## src/rtl/mux_4to1_dec_buf_if.sv

```systemverilog
// rtl/mux_4to1_dec_buf_if.sv - lane/select bundle for the registered 4:1 decoder-buffer selector
interface mux_4to1_dec_buf_if #(
    parameter int WIDTH = 1
);
    logic [4*WIDTH-1:0] in;
    logic [1:0]         sel;
    logic [WIDTH-1:0]   y;
    logic [3:0]         sel_onehot;

    modport master (
        output in,
        output sel,
        input  y,
        input  sel_onehot
    );

    modport slave (
        input  in,
        input  sel,
        output y,
        output sel_onehot
    );
endinterface

```

## src/rtl/mux_4to1_dec_buf.sv

```systemverilog
// rtl/mux_4to1_dec_buf.sv - registered 4:1 selector: one-hot decoder, AND-gated lane buffers, OR combine
module mux_4to1_dec_buf #(
    parameter int WIDTH = 1
) (
    input  logic                  clk,
    input  logic                  rst,
    mux_4to1_dec_buf_if.slave     bus
);

    logic [3:0]       sel_onehot_d;
    logic [3:0]       sel_onehot_q;
    logic [WIDTH-1:0] lane_buf [4];
    logic [WIDTH-1:0] mux_d;
    logic [WIDTH-1:0] y_q;

    always_comb begin
        sel_onehot_d = '0;
        for (int k = 0; k < 4; k++) begin
            sel_onehot_d[k] = (bus.sel == 2'(k));
        end
    end

    // Buffers are AND gates, so a deselected lane contributes zeros to the OR bus.
    always_comb begin
        for (int k = 0; k < 4; k++) begin
            lane_buf[k] = {WIDTH{sel_onehot_d[k]}} & bus.in[k*WIDTH +: WIDTH];
        end
    end

    always_comb begin
        mux_d = '0;
        for (int k = 0; k < 4; k++) begin
            mux_d = mux_d | lane_buf[k];
        end
    end

    always_ff @(posedge clk) begin
        if (rst) begin
            y_q          <= '0;
            sel_onehot_q <= 4'b0000;
        end else begin
            y_q          <= mux_d;
            sel_onehot_q <= sel_onehot_d;
        end
    end

    assign bus.y          = y_q;
    assign bus.sel_onehot = sel_onehot_q;

endmodule

```

## src/flat_wrapper.sv

```systemverilog
// flat-port wrapper written by rule: the top's interface ports become plain ports
module mux_4to1_dec_buf_flat 
#(
    parameter int WIDTH = 1
)
  (clk, rst, bus_in, bus_sel, bus_y, bus_sel_onehot);
  mux_4to1_dec_buf_if #(.WIDTH(WIDTH)) bus_i ();
  input  logic clk;
  input  logic rst;
  input wire logic [$bits(bus_i.in)-1:0] bus_in;
  input wire logic [$bits(bus_i.sel)-1:0] bus_sel;
  output wire logic [$bits(bus_i.y)-1:0] bus_y;
  output wire logic [$bits(bus_i.sel_onehot)-1:0] bus_sel_onehot;
  assign bus_i.in = bus_in;
  assign bus_i.sel = bus_sel;
  assign bus_y = bus_i.y;
  assign bus_sel_onehot = bus_i.sel_onehot;
  mux_4to1_dec_buf #(.WIDTH(WIDTH)) u_core (.clk(clk), .rst(rst), .bus(bus_i));
endmodule
```

## config.mk

```make
export PLATFORM = ihp-sg13g2
export DESIGN_NAME = mux_4to1_dec_buf_flat
export DESIGN_NICKNAME = d
export VERILOG_FILES = /design/src/rtl/mux_4to1_dec_buf_if.sv /design/src/rtl/mux_4to1_dec_buf.sv /design/src/flat_wrapper.sv
export SDC_FILE = /design/constraint.sdc
export NUM_CORES = 1
export LEC_CHECK = 0
export ABC_AREA = 1
export BUFFER_PORTS_ARGS = -buffer_cell sg13g2_buf_1
export CORE_AREA = 18 18 81 84
export DETAILED_ROUTE_END_ITERATION = 12
export DIE_AREA = 0 0 99 102
export PLACE_DENSITY = 0.3
export SLEW_MARGIN = 20
export SYNTH_ARGS = -nofsm -noshare
export SYNTH_HDL_FRONTEND = slang
export SYNTH_SLANG_ARGS = --single-unit
export TNS_END_PERCENT = 30
```

## constraint.sdc

```tcl
create_clock -name clk -period 0.8 [get_ports clk]
set_input_delay 0.08 -clock clk [delete_from_list [all_inputs] [get_ports clk]]
set_output_delay 0.08 -clock clk [all_outputs]
set_load 0.1 [all_outputs]
```

; ---- Word level (Yosys, flattened, before mapping)
; Index checks and enable logic that the tools add are counted.
; W data, S select, Z words.
[word_totals]
input_bits = 8
out_inout_bits = 5
ff_bits = 5
elab_cells = 13
[op_classes]
bitwise_logic = 7
reduce_logical = 1
n_eq_ne = 3
[ops]
columns = operator, count
row1 = $and A1 B1 Y1, 4
row2 = $eq A2 B2 Y1 const B, 2
row3 = $or A1 B1 Y1, 3
row4 = $eq A2 B1 Y1 const B, 1
row5 = $logic_not A2 Y1, 1

; ---- Depth between registers and ports, before layout
[depth]
depth_word = 5
depth_mapped = 5
mapped_depth_nobuf = 5

; ---- Least setup slack after synthesis
; OpenSTA, ideal clock, no wires.
[synth_path]
kind = register to output
start = register u_core.sel_onehot_q[0], in the netlist u_core.bus.sel_onehot[0]
end = output port bus_sel_onehot[0]
arrival_time_ns = 0.425
path_stages_with_launch = 1
n_path_buf = 0
t_required_ns = 0.720
path_slack_ns = 0.295
path_cell_list = dfrbpq_1
[synth_rtl]
columns = item, line
row1 = start: declaration, mux_4to1_dec_buf.sv:11  ; logic [3:0] sel_onehot_q;
row2 = start signal: assignment, mux_4to1_dec_buf.sv:43  ; sel_onehot_q <= sel_onehot_d;
row3 = end: declaration, flat_wrapper.sv:13  ; output wire logic [$bits(bus_i.sel_onehot)-1:0] bus_sel_onehot;
; No word-level cell between the ends.

; ---- Worst setup path in the final report
[layout_path]
start = register u_core.sel_onehot_q[3], in the netlist u_core.bus.sel_onehot[3]
end = output port bus_sel_onehot[3]
; No word-level cell between the ends.

==> flow_summary.json <==
{
  "worst-path-buf-inv": 1,
  "grt_first_pass_wirelength_mm": 1.33,
  "grt_pass1_vias": 209,
  "cts_buffers": 3,
  "synth_top_area_share_pct": 63.7,
  "synth_compound_area_share_pct": 0,
  "leakage_nw": 214,
  "netlist_area_um2": 385,
  "cts_tree": "done",
  "startpoint_type": "flop",
  "rsz0062_at_grt": "no",
  "critPathMaxFanout": 1,
  "layout.nets": 51,
  "synth_top_area_cell": "dfrbpq_1",
  "drt_iter0_drc": 41,
  "yosys_warnings": 1,
  "cts_buffer_depth": 2,
  "endpoint": "bus_sel_onehot[3]",
  "rows": 17,
  "power_density_nw_per_um2": 1010,
  "path_clk_slew_ns": 0.04,
  "timing.final.crit_period_ns": 0.560,
  "critical_path_arrival_ns": 0.48,
  "drive_gt1_share_pct": 23.8,
  "hold_buffers": 0,
  "post-cts-setup-buffer-count": 0,
  "grt_util_all_layers_pct": 1.42,
  "cp_data_required_time_ns": 0.72,
  "worstSetupPathType": "flop to output pin",
  "drv_fanout": 0,
  "path_cells": "buf_4",
  "n_fill_cell": 310,
  "n_antenna_cell": 0,
  "port_buffers": 12,
  "grt_max_degree": 7,
  "die_h_um": 102,
  "synth_area_leaders": "dfrbpq_1 (64%), nor3_1 (9.4%), nand3_1 (7.1%)",
  "vias_per_cell": 4.24,
  "placed_area_um2": 537,
  "synth_simple_gate_area_share_pct": 28.3,
  "cp_top_family": "flip-flops",
  "setup_viol": 0,
  "irDropWorstVdd_mv": 2.13,
  "wirelength_um": 825,
  "antenna_found_initial": 0,
  "hold_start": "rst",
  "setup-tns-final_ns": 0,
  "critPathCaptureType": "output pin",
  "path_depth": 1,
  "synthXorXnorAreaFrac_pct": 0,
  "start_util_pct": 9.59,
  "synth_cell_types": 10,
  "slew_headroom_pct": 94.3,
  "htree_levels": 1,
  "clock.fmax_mhz": 1790,
  "syn_area_per_cell_um2": 17.5,
  "die_width_um": 99,
  "startpoint": "u_core.bus.sel_onehot[3]",
  "core_area_um2": 4010,
  "stdcell_area_um2": 570,
  "critical-path-max-stage-delay_ns": 0.18,
  "die-area_um2": 10100,
  "cp_slowest_cell": "dfrbpq_1",
  "yosysSeqAreaShare_pct": 63.7,
  "synthMuxAreaShare_pct": 0,
  "synth_top_flop_cell": "dfrbpq_1",
  "finalHoldViolations": 0,
  "via_count": 178,
  "syn2layout_area_growth_pct": 48.1,
  "drc": 0,
  "cap_violations": 0,
  "synth.most_common_cell": "dfrbpq_1",
  "tightestPinTransition_ns": 0.142,
  "slew_violations": 0,
  "synth_commonest_cells": "dfrbpq_1 (5), nor3_1 (4), nand2_1 (3), nand3_1 (3), nor2_1 (2)",
  "outcome": "finished, final reports clean",
  "n_tap_cell": 0,
  "synth_comb_area_leader": "simple AND/OR/NAND/NOR gates",
  "cts-resized-gates": 0,
  "wl_per_cell_um": 19.6,
  "fin_crit_sh_pct": 70.0,
  "dr.pass1.iters": 2,
  "clock-sinks": 5,
  "clock-root-buffer": "buf_2",
  "overflow": 0,
  "antenna_left": 0,
  "ios": 13,
  "synth_seq_cells": 5,
  "hold_class": "primary input to flop",
  "synth_cells": 22,
  "dp_hpwl_um": 677,
  "gp_congestion": 0.479
}
==> logic make-up (layout without fill, tap and decap cells) <==
logic type	after synthesis	count (layout)
other cells	1	5
buf+inv	3	19
flops	5	5
simple gates	13	13
==> through the flow <==
stage	power, mW	hold WS [ns]	cells	utilization [%]	setup slack (ns)
after CTS	0.585	0.113	42	14.2	0.225
final	0.576	0.122	42	14.2	0.240
after detailed placement	0.438	0.270	38	13.4	0.215
after global routing	0.610	0.128	42	14.2	0.186
after global placement	0.439	0.266	38	13.4	0.210
after floorplan	0.408	0.135	26	-	0.295
==> state kept, by name (all words and copies together), names as in the netlist <==
register,flops
u_core.bus.sel_onehot,4
u_core.bus.y,1
==> layer usage <==
metal	wire, µm	global-route usage [%]
Metal2	348	2.96
Metal3	476	2.71
Metal4	0	0
Metal5	0	0
==> final cells by class <==
class	count	area [µm²]	area share, %
Tie cell	5	36.3	6.37
Inverter	3	23.6	4.14
Clock buffer	3	27.2	4.78
Clock inverter	1	5.44	0.955
Multi-Input combinational cell	13	109	19.1
Timing Repair Buffer	12	123	21.7
Sequential cell	5	245	43.0
==> worst min-delay path by stage <==
stage	to	slack, ns	depth (start not counted)
6_report	u_core.bus.sel_onehot[0]	0.12	2
3_3_place_gp	u_core.bus.sel_onehot[0]	0.27	2
4_1_cts	u_core.bus.sel_onehot[0]	0.11	2
5_1_grt	u_core.bus.sel_onehot[0]	0.13	2
3_5_place_dp	u_core.bus.sel_onehot[0]	0.27	2
2_1_floorplan	u_core.bus.sel_onehot[0]	0.13	1
==> power breakdown <==
part | internal, mW | switching [mW]
combinational | 0.0230 | 0.0589
clock | 0.0773 | 0.0646
sequential | 0.350 | 0.00193
total | 0.451 | 0.125
==> placed cells by master, fill, tap and decap left out, drive strengths merged <==
cell    count
buf        15
dfrbpq      5
inv         4
nand2       3
nand3       3
nor2        2
nor2b       1
nor3        4
tiehi       5
(Power assumes the default switching activity.)
